`config.mk`:
```
export PLATFORM = ihp-sg13g2
export DESIGN_NAME = piso32_tx
export DESIGN_NICKNAME = d
export VERILOG_FILES = /design/src/rtl/piso32_tx.sv
export SDC_FILE = /design/constraint.sdc
export NUM_CORES = 1
export LEC_CHECK = 0
export BUFFER_PORTS_ARGS = -buffer_cell sg13g2_buf_2
export CORE_MARGIN = 20
export CORE_UTILIZATION = 45
export CTS_BUF_LIST = sg13g2_buf_16
export DETAILED_ROUTE_END_ITERATION = 8
export PLACE_DENSITY = 0.67
export SLEW_MARGIN = 10
export SYNTH_ARGS = -nofsm -noshare
export SYNTH_HDL_FRONTEND = slang
export SYNTH_SLANG_ARGS = --single-unit
export TNS_END_PERCENT = 1
```
`constraint.sdc`:
```
create_clock -name clk -period 1.97 [get_ports clk]
set_input_delay 0.0985 -clock clk [delete_from_list [all_inputs] [get_ports clk]]
set_output_delay 0.0985 -clock clk [all_outputs]
set_load 0.02 [all_outputs]
```
`src/rtl/piso32_tx.sv`:
```
// Parallel-in / serial-out transmitter: accepts one WIDTH-bit word in IDLE,
// streams it one bit per cycle in SHIFT, then pulses o_done for one DONE cycle.
module piso32_tx #(
  parameter int unsigned WIDTH     = 32,
  parameter bit          MSB_FIRST = 1'b1
) (
  input  logic             clk,
  input  logic             reset,
  input  logic             i_valid,
  input  logic [WIDTH-1:0] i_data,
  output logic             o_ready,
  output logic             o_sdata,
  output logic             o_svalid,
  output logic             o_done
);

  localparam int unsigned      CNT_W    = (WIDTH > 1) ? $clog2(WIDTH) : 1;
  localparam logic [CNT_W-1:0] CNT_LAST = CNT_W'(WIDTH - 1);
  localparam logic [CNT_W-1:0] CNT_ONE  = CNT_W'(1);

  localparam logic [1:0] ST_IDLE  = 2'd0;
  localparam logic [1:0] ST_SHIFT = 2'd1;
  localparam logic [1:0] ST_DONE  = 2'd2;

  logic [1:0]       state_q,  state_d;
  logic [WIDTH-1:0] shreg_q,  shreg_d;
  logic [CNT_W-1:0] cnt_q,    cnt_d;
  logic             ready_q,  ready_d;
  logic             sdata_q,  sdata_d;
  logic             svalid_q, svalid_d;
  logic             done_q,   done_d;

  // State, datapath and output registers; reset leaves the block idle and ready.
  always_ff @(posedge clk or posedge reset) begin
    if (reset) begin
      state_q  <= ST_IDLE;
      shreg_q  <= '0;
      cnt_q    <= '0;
      ready_q  <= 1'b1;
      sdata_q  <= 1'b0;
      svalid_q <= 1'b0;
      done_q   <= 1'b0;
    end else begin
      state_q  <= state_d;
      shreg_q  <= shreg_d;
      cnt_q    <= cnt_d;
      ready_q  <= ready_d;
      sdata_q  <= sdata_d;
      svalid_q <= svalid_d;
      done_q   <= done_d;
    end
  end

  // Next state and datapath; outputs are derived from the next state so they
  // register in step with it and never see i_valid/i_data combinationally.
  always_comb begin
    state_d = state_q;
    shreg_d = shreg_q;
    cnt_d   = cnt_q;

    case (state_q)
      ST_IDLE: begin
        if (i_valid) begin
          shreg_d = i_data;
          cnt_d   = '0;
          state_d = ST_SHIFT;
        end
      end
      ST_SHIFT: begin
        if (cnt_q == CNT_LAST) begin
          state_d = ST_DONE;
        end else begin
          cnt_d   = cnt_q + CNT_ONE;
          shreg_d = MSB_FIRST ? (shreg_q << 1) : (shreg_q >> 1);
        end
      end
      ST_DONE: begin
        state_d = ST_IDLE;
      end
      default: begin
        state_d = ST_IDLE;
      end
    endcase

    ready_d  = (state_d == ST_IDLE);
    svalid_d = (state_d == ST_SHIFT);
    done_d   = (state_d == ST_DONE);
    // The bit on the wire is always the leading end of the register.
    if (svalid_d) begin
      sdata_d = MSB_FIRST ? shreg_d[WIDTH-1] : shreg_d[0];
    end else begin
      sdata_d = 1'b0;
    end
  end

  assign o_ready  = ready_q;
  assign o_sdata  = sdata_q;
  assign o_svalid = svalid_q;
  assign o_done   = done_q;

endmodule

```
==> results of run 1 <==
==> sequential cells by signal (all words and copies together), names as in the netlist <==
signal and count:
state_q 1, o_ready 1, shreg_q 31, o_done 1, o_sdata 1, cnt_q 5
==> stage by stage <==
stage               area, sq um  utilization  power (mW)  cells  setup WS (ns)
global placement           4396       0.5023       2.498    310         0.7412
finish                     4805       0.5489       3.429    319         0.6777
CTS                        4805       0.5489       3.444    319         0.6918
global route               4805       0.5489       3.609    319         0.5206
floorplan                  4208            -       2.414    259         0.9672
detailed placement         4396       0.5023       2.513    310         0.7173
==> synth_stat cells (all sizes together) <==
cell type	instances
inv	8
nand2	18
nor2	3
or2	18
and3	2
dfrbpq	40
o21ai	4
and2	3
nand3	75
a221oi	1
nand4	18
buf	25
a22oi	31
nor2b	3
a21oi	5
dlygate4sd2	1
nor3	4
==> layer usage <==
metal	share of wire	track usage
Metal2	0.54	0.1534
Metal3	0.45	0.1009
Metal4	0.0085	0
Metal5	0	0
==> cells by family (layout without fill, tap and decap cells) <==
| family | Yosys count | in the layout |
|---|---|---|
| compound gates | 41 | 41 |
| flops | 40 | 40 |
| buf+inv | 34 | 94 |
| simple gates | 144 | 144 |
==> tightest hold or removal path, stage by stage <==
cell	delay, ns
buf_2	0.06
nand2_1	0.03
a21oi_1	0.06
==> layout make-up <==
type	count	area (sq um)
Fill cell	502	3948
Multi-Input combinational cell	185	1765
Inverter	8	43.55
Timing Repair Buffer	77	627.8
Clock buffer	9	408.2
Sequential cell	40	1960
==> path summary, 6_finish.rpt <==
| path | start | to | slack (ns) | depth (start not counted) |
|---|---|---|---|---|
| worst max-delay path | cnt_q[0] | shreg_q[20] | 0.68 | 6 |
| min in group asynchronous | reset | shreg_q[26] | 0.29 | 2 |
| worst min register to register | shreg_q[29] | shreg_q[29] | 0.32 | 2 |
| max in group asynchronous | reset | shreg_q[17] | 1.15 | 4 |
| worst max register to register | cnt_q[0] | shreg_q[20] | 0.68 | 6 |
| worst min-delay path | i_data[31] | o_sdata | 0.14 | 3 |
==> power by group <==
group,switching (mW),total (mW),internal [mW]
Combinational,0.455,0.778,0.323
Sequential,0.165,1.73,1.57
Clock,0.259,0.921,0.662
Total,0.878,3.43,2.55
==> cells in the final DEF (no fill, tap or decap), types with 3 or more instances in the layout <==
| cell | Yosys | final |
|---|---|---|
| nand3_1 | 75 | 75 |
| dfrbpq_1 | 40 | 40 |
| buf_1 | 6 | 39 |
| buf_2 | 7 | 38 |
| a22oi_1 | 31 | 31 |
| nand4_1 | 18 | 18 |
| nand2_1 | 18 | 18 |
| or2_1 | 15 | 15 |
| buf_16 | 2 | 9 |
| inv_1 | 8 | 8 |
| a21oi_1 | 5 | 5 |
| o21ai_1 | 4 | 4 |
| and2_1 | 3 | 3 |
| nor3_1 | 3 | 3 |
| or2_2 | 3 | 3 |
==> out/qor.csv, run 1 <==
metric,value,unit
outcome,"complete, no violations",
cts_made_buffers,9,
initial_core_util,0.4807,
yosysSeqAreaShare,0.4658,
ctsResizeCount,0,
cts_tree,done,
grt_max_degree,9,
synth-xor-area-share,0,
tightest_slew,0.2724,ns
ctsHoldBuffers,0,
gp_congestion,0.4914,
core-area,8753,sq um
yosysWarningCount,1,
htreeDepth,3,
die_area,18690,sq um
metal4_wirelength,67,um
gr-total-overflow,0,
antenna_found_initial,0,
post-cts-setup-buffers,0,
maxSlewViolCount,0,
hpwl,6027,um
hold_viol_final,0,
syn_area,4208,sq um
vdd_drop_max,5.155,mV
min_period,1.292,ns
synth.top_cells.by_area,"dfrbpq_1, nand3_1, a22oi_1",
max_freq,773.8,MHz
vias,2069,
synth_top_area_frac,0.4658,
crit_buf_inv,2,
grt_pass1_wl,12910,um
dr.pass1.iters,4,
ys_types,25,
io_buffers,38,
ios,39,
dr.first_iter.drc_count,97,
hold_path.class,input port to flip-flop,
slew_headroom,0.8913,
tns,0,ns
clk_latency,0.16,ns
clock_skew,0.005712,ns
syn_inst,259,
track_usage,0.06207,
yosys.area_share.simple,0.3166,
wl_metal3,3591,um
antenna_left,0,
syn_nets,294,
slowest_stage,dfrbpq_1,
synthMuxAreaShare,0,
hold_ws,0.1353,ns
cp-start-kind,flip-flop,
taps,0,
cts_sinks,40,
crit_type,flip-flop to flip-flop,
synth_compound_area_frac,0.1028,
end_kind,flip-flop,
arrival,1.33,ns
insertedDiodeCount,0,
finalNetCount,356,
drv_fanout,0,
drt-metal2-wl,4269,um
drt-wirelength-per-cell,24.85,um
worstPathCellList,nand4_1 > nor2_2 > buf_1 > buf_1 > nand3_1 > nand3_1,
rsz0062_at_grt,no,
grt_pass1_vias,2169,
clk_pin_slew,0.02,ns
cp_top_family,simple AND/OR/NAND/NOR gates,
die_w,136.7,um
cts_buffer_depth,2,
vias_per_cell,6.486,
drive_gt1_frac,0.1693,
drv_cap,0,
max_stage_delay,0.21,ns
power_density,713.7,nW/um^2
drcViolationCount,0,
critPathMaxFanout,8,
die_h,136.7,um
postSynthRegisterBits,40,
synth_comb_area_leader,simple AND/OR/NAND/NOR gates,
cp.required,2.01,ns
syn_avg_cell_area,16.25,sq um
yosysTopAreaCell,dfrbpq_1,
p_leak,273.9,nW
fin_crit_sh,0.6560,
area_growth,14.19,%
num_rows,24,
routed_wl,7928,um
finalSetupViolCount,0,
clock-root-buffer,buf_16,
Power figures use the tool's default switching activity.
==> inputs of run 2 (changes only) <==
- PLACE_DENSITY: 0.67 -> 0.69
- clock period: 1.97 -> 1.1 ns (I/O delays scaled with it)
==> out/qor.csv, run 2 (synthesis gave the netlist of run 1 again) <==
metric,value,unit,change
reg.largest.list,"shreg_q: 31 flops, cnt_q: 5 flops",,
clk_pin_slew,0.02,ns,about the same
htreeDepth,3,,unchanged
area_growth,17.03,%,
power_density,1271,nW/um^2,+78%
vdd_drop_max,10.25,mV,+99%
ios,39,,unchanged
finalNetCount,362,,+1.7%
dr.first_iter.drc_count,82,,-15%
grt_max_degree,9,,unchanged
slew_headroom,0.9035,,+0.01220
max_stage_delay,0.22,ns,about the same
cts_made_buffers,9,,unchanged
end_kind,flip-flop,,
min_period,1.055,ns,-0.2374 ns
initial_core_util,0.4807,,unchanged
routed_wl,8163,um,+3.0%
antenna_left,0,,unchanged
ctsHoldBuffers,0,,unchanged
hold_ws,0.08050,ns,-0.05480 ns
die_area,18690,sq um,unchanged
gp_congestion,0.4953,,+0.79%
final_util,0.5626,,+0.01368
nFillCells,503,,+0.20%
final_area,4924,sq um,+2.5%
crit_type,flip-flop to flip-flop,,
clock_skew,0.001845,ns,-0.003867 ns
cts_tree,done,,
hpwl,6154,um,+2.1%
p_total,6.258,mW,+82%
drt-wirelength-per-cell,25.12,um,+1.1%
tightest_slew,0.2418,ns,-0.03059 ns
outcome,"complete, no violations",,
cp.required,1.12,ns,-0.89 ns
p_leak,268.1,nW,-2.1%
taps,0,,unchanged
critPathMaxFanout,6,,-2
hold_viol_final,0,,unchanged
final_cell_mix,"nand3_1, buf_2, dfrbpq_1",,
track_usage,0.06285,,+0.0007780
gr-total-overflow,0,,unchanged
arrival,1.08,ns,-0.25 ns
grt_pass1_wl,13090,um,+1.4%
grt_pass1_vias,2225,,+2.6%
vias_per_cell,6.492,,about the same
layout_commonest_cell,nand3_1,,
rrSetupSlack,0.05,ns,-0.63 ns
worstPathCellList,nand4_1 > or2_2 > buf_2 > and3_1 > nor3_1,,
drcViolationCount,0,,unchanged
antenna_found_initial,0,,unchanged
largest_reg_flops,31,,unchanged
clock-root-buffer,buf_16,,
fin_crit_sh,0.9590,,+0.3030
tns,0,ns,unchanged
dr.pass1.iters,4,,unchanged
slowest_stage,or2_2,,
placed_area,4474,sq um,+1.8%
core-area,8753,sq um,unchanged
maxSlewViolCount,0,,unchanged
cts_buffer_depth,2,,unchanged
drive_gt1_frac,0.2400,,+0.07072
io_buffers,38,,unchanged
finalSetupViolCount,0,,unchanged
cp-start-kind,flip-flop,,
num_rows,24,,unchanged
drv_cap,0,,unchanged
vias,2110,,+2.0%
clk_latency,0.16,ns,about the same
rsz0062_at_grt,yes,,
die_w,136.7,um,unchanged
die_h,136.7,um,unchanged
regMostFlops,shreg_q,,
insertedDiodeCount,0,,unchanged
drv_fanout,0,,unchanged
cts_sinks,40,,unchanged
hold_path.class,input port to flip-flop,,
max_freq,948.0,MHz,+23%
-- run 2: critical path: cells and delay by family, from the launching register on --
kind | cells | cell delay, ns
and+or+nand+nor | 4 | 0.59
DFF | 1 | 0.21
buffers and inverters | 1 | 0.12
-- run 2: what timing repair did --
| action | 4_1_cts | 5_1_grt |
|---|---|---|
| setup endpoints to repair | 0 | 33 |
| gates resized for setup | 0 | 12 |
| setup buffers | 0 | 2 |
-- run 2: worst paths after layout --
check | from | to | cells past startpoint
setup / recovery | cnt_q[0] | cnt_q[0] | 5
hold / removal | i_data[31] | o_sdata | 3
setup reg to reg | cnt_q[0] | cnt_q[0] | 5
hold reg to reg | cnt_q[1] | cnt_q[1] | 2
max in group asynchronous | reset | shreg_q[11] | 4
min in group asynchronous | reset | shreg_q[18] | 2
-- run 2: report_power, final --
group | switching [mW] | internal [mW] | total [mW]
sequential | 0.300 | 2.81 | 3.11
clock | 0.454 | 1.19 | 1.64
combinational | 0.842 | 0.667 | 1.51
total | 1.60 | 4.66 | 6.26
-- run 2: final cells by class --
| cell class | count | area (sq um) | share of cell area |
|---|---|---|---|
| flip-flops and latches | 40 | 1961 | 0.3983 |
| repair buffers | 83 | 738.5 | 0.1500 |
| inverters | 8 | 45.36 | 0.009211 |
| clock buffers | 9 | 408.2 | 0.08290 |
| multi-input cells | 185 | 1771 | 0.3596 |
-- run 2: layer usage --
metal   global-route usage  wire length, um  vias up
Metal1                   -                -     1116
Metal2              0.1478             4219      969
Metal5                   0                0        -
Metal4                   0              142        0
Metal3              0.1079             3801       25
-- run 2: stage by stage --
stage / std cells / setup WS, ns
2_1_floorplan: 259 / 0.1033
3_3_place_gp: 314 / 0.09177
3_5_place_dp: 314 / 0.04638
4_1_cts: 323 / 0.02815
5_1_grt: 325 / -0.02246
6_report: 325 / 0.04511
==> inputs of run 3 (changes only) <==
- ABC_AREA: unset -> 1
==> out/qor.csv, run 3 <==
metric,value,unit,change
gr-total-overflow,0,,unchanged
track_usage,0.05725,,-0.005595
gp_congestion,0.5005,,+1.0%
vias,1926,,-8.7%
p_int,5.009,mW,+7.4%
syn_avg_cell_area,14.48,sq um,-11%
ctsHoldBuffers,0,,unchanged
hold_start,i_data[0],,
htreeDepth,3,,unchanged
wl_metal3,3344,um,-12%
ff2ff_path_depth,8,,+3
crit_buf_inv,2,,+1
dr.pass1.iters,4,,unchanged
r2r-end,cnt_q[0],,
outcome,"complete, no violations",,
p_total,6.718,mW,+7.4%
area_growth,20.27,%,
cp_top_family,simple AND/OR/NAND/NOR gates,,
drt-metal2-wl,3788,um,-10%
die_w,136.6,um,about the same
num_rows,24,,unchanged
syn_nets,325,,+11%
die_h,136.6,um,about the same
rrSetupSlack,0.10,ns,+0.06 ns
metal4_wirelength,81,um,-43%
max_stage_delay,0.21,ns,about the same
cp-start-kind,flip-flop,,
cts_tree,done,,
yosysSeqAreaShare,0.4784,,+0.01254
layout_commonest_cell,nand2_1,,
ys_types,19,,-24%
antenna_found_initial,0,,unchanged
hpwl,5613,um,-8.8%
insertedDiodeCount,0,,unchanged
finalSetupViolCount,0,,unchanged
power_density,1330,nW/um^2,+4.7%
finalNetCount,399,,+10%
final_cell_mix,"nand2_1, inv_1, buf_2",,
yosysWarningCount,1,,unchanged
ys_top_cells_by_count,"nand2_1, dfrbpq_1, inv_1",,
slew_headroom,0.9042,,about the same
synth_top_area_frac,0.4784,,+0.01254
yosysMostFrequentCell,nand2_1,,
taps,0,,unchanged
clkPwrFrac,0.253,,-0.009
synth-xor-area-share,0,,unchanged
min_period,0.9985,ns,-0.05635 ns
sw_frac_of_total,0.2544,,-0.0006175
io_buffers,38,,unchanged
nFillCells,500,,-0.60%
r2r_start,cnt_q[1],,
ios,39,,unchanged
drive_gt1_frac,0.1816,,-0.05843
routed_wl,7214,um,-12%
arrival,1.04,ns,-0.04 ns
synth_comb_area_leader,simple AND/OR/NAND/NOR gates,,
regMostFlops,shreg_q,,
clock_skew,0.001802,ns,-0.00004302 ns
maxSlewViolCount,0,,unchanged
p_sw,1.709,mW,+7.1%
antenna_left,0,,unchanged
clock-root-buffer,buf_16,,
syn_area,4199,sq um,-0.22%
clk_latency,0.16,ns,about the same
drcViolationCount,0,,unchanged
tns,0,ns,unchanged
syn_inst,290,,+12%
seqPwrFrac,0.479,,-0.018
p_leak,257.1,nW,-4.1%
largest_reg_flops,32,,+3.2%
maxUsedRoutingLayer,Metal4,,
core-area,8709,sq um,-0.50%
cts_buffer_depth,2,,unchanged
worstPathCellList,nand2_2 > nor2_2 > nand3_1 > nand2_2 > buf_4 > buf_1 > nand3_1 > nand2_1,,
initial_core_util,0.4821,,+0.001362
pwr-share-comb,0.268,,+0.027
slowest_stage,dfrbpq_1,,
hold_end,shreg_q[0],,
synth.top_cells.by_area,"dfrbpq_1, nand2_1, nand3_1",,
hold_viol_final,0,,unchanged
grt_max_degree,9,,unchanged
synth_ff_type,dfrbpq_1,,
postSynthRegisterBits,41,,+2.5%
rsz0062_at_grt,no,,
drt-wirelength-per-cell,19.55,um,-22%
grt_pass1_vias,2032,,-8.7%
max_freq,1001,MHz,+5.6%
cp.required,1.14,ns,+0.02 ns
tightest_slew,0.2403,ns,-0.001585 ns
drv_cap,0,,unchanged
fin_crit_sh,0.9078,,-0.05122
finalWorstSetupSlack,0.1015,ns,+0.05635 ns
synth_compound_area_frac,0.008643,,-0.09417
drv_fanout,0,,unchanged
vdd_drop_max,12.79,mV,+25%
whs_path_depth,3,,unchanged
cts_made_buffers,9,,unchanged
die_area,18660,sq um,-0.15%
end_kind,flip-flop,,
reg.largest.list,"shreg_q: 32 flops, cnt_q: 5 flops",,
synthMuxAreaShare,0,,unchanged
dr.first_iter.drc_count,79,,-3.7%
hold_path.class,input port to flip-flop,,
crit_type,flip-flop to flip-flop,,
hold_ws,0.07631,ns,-0.004187 ns
cts_sinks,41,,+2.5%
critPathMaxFanout,8,,+2
place_ws,0.06511,ns,+0.01874 ns
vias_per_cell,5.220,,-20%
yosys.area_share.simple,0.3704,,+0.05375
clk_pin_slew,0.02,ns,about the same
grt_pass1_wl,11740,um,-10%
yosysTopAreaCell,dfrbpq_1,,
run 3: layer usage:
| layer | global-route usage | up-vias |
|---|---|---|
| Metal4 | 0 | 0 |
| Metal2 | 0.1390 | 822 |
| Metal5 | 0 | - |
| Metal3 | 0.09493 | 12 |
| Metal1 | - | 1092 |
run 3: worst max-delay path by stage:
| stage | end | from | depth (start not counted) | slack (ns) |
|---|---|---|---|---|
| 4_1_cts | shreg_q[24] | cnt_q[0] | 7 | 0.06 |
| 3_5_place_dp | shreg_q[24] | cnt_q[1] | 7 | 0.07 |
| 2_1_floorplan | cnt_q[0] | reset | 1 | 0.12 |
| 3_3_place_gp | shreg_q[24] | cnt_q[1] | 7 | 0.1 |
| 5_1_grt | cnt_q[0] | cnt_q[1] | 8 | 0.0004 |
| 6_report | cnt_q[0] | cnt_q[1] | 8 | 0.10 |
run 3: layout make-up:
class | instances | area [sq um] | area share
Sequential cell | 41 | 2010 | 0.3981
Timing Repair Buffer | 80 | 760.2 | 0.1506
Inverter | 43 | 241.3 | 0.04779
Clock inverter | 7 | 38.10 | 0.007546
Clock buffer | 9 | 408.2 | 0.08085
Multi-Input combinational cell | 189 | 1591 | 0.3151
run 3: worst register-to-register path, stage delays in order (launching register included):
cell	delay (ns)
dfrbpq_1	0.21
nand2_2	0.09
nor2_2	0.07
nand3_1	0.11
nand2_2	0.07
buf_4	0.12
buf_1	0.10
nand3_1	0.07
nand2_1	0.05
run 3: per-stage QoR:
step,instances,util,cell area (sq um)
final,369,0.5798,5049
after global routing,369,0.5798,5049
after detailed placement,352,0.5254,4576
after floorplan,290,-,4199
after CTS,368,0.5767,5022
after global placement,352,0.5254,4576
run 3: power by group through the flow:
| stage | Sequential, mW | Combinational (mW) | Clock [mW] |
|---|---|---|---|
| 2_1_floorplan | 3.19 | 1.51 | 0 |
| 3_5_place_dp | 3.23 | 1.77 | 0 |
| 4_1_cts | 3.22 | 1.78 | 1.72 |
| 6_report | 3.22 | 1.80 | 1.70 |
| 3_3_place_gp | 3.22 | 1.73 | 0 |
| 5_1_grt | 3.27 | 2.06 | 1.78 |
run 3: cell families (layout without fill, tap and decap cells):
kind of cell | after synthesis | after routing
and+or+nand+nor | 185 | 185
DFF | 41 | 41
AOI/OAI and AO/OA | 4 | 4
buffers and inverters | 60 | 139
run 3: timing repair:
item / in CTS / in global routing
setup buffers: 0 / 1
gates resized for setup: 0 / 5
setup endpoints to repair: 0 / 21
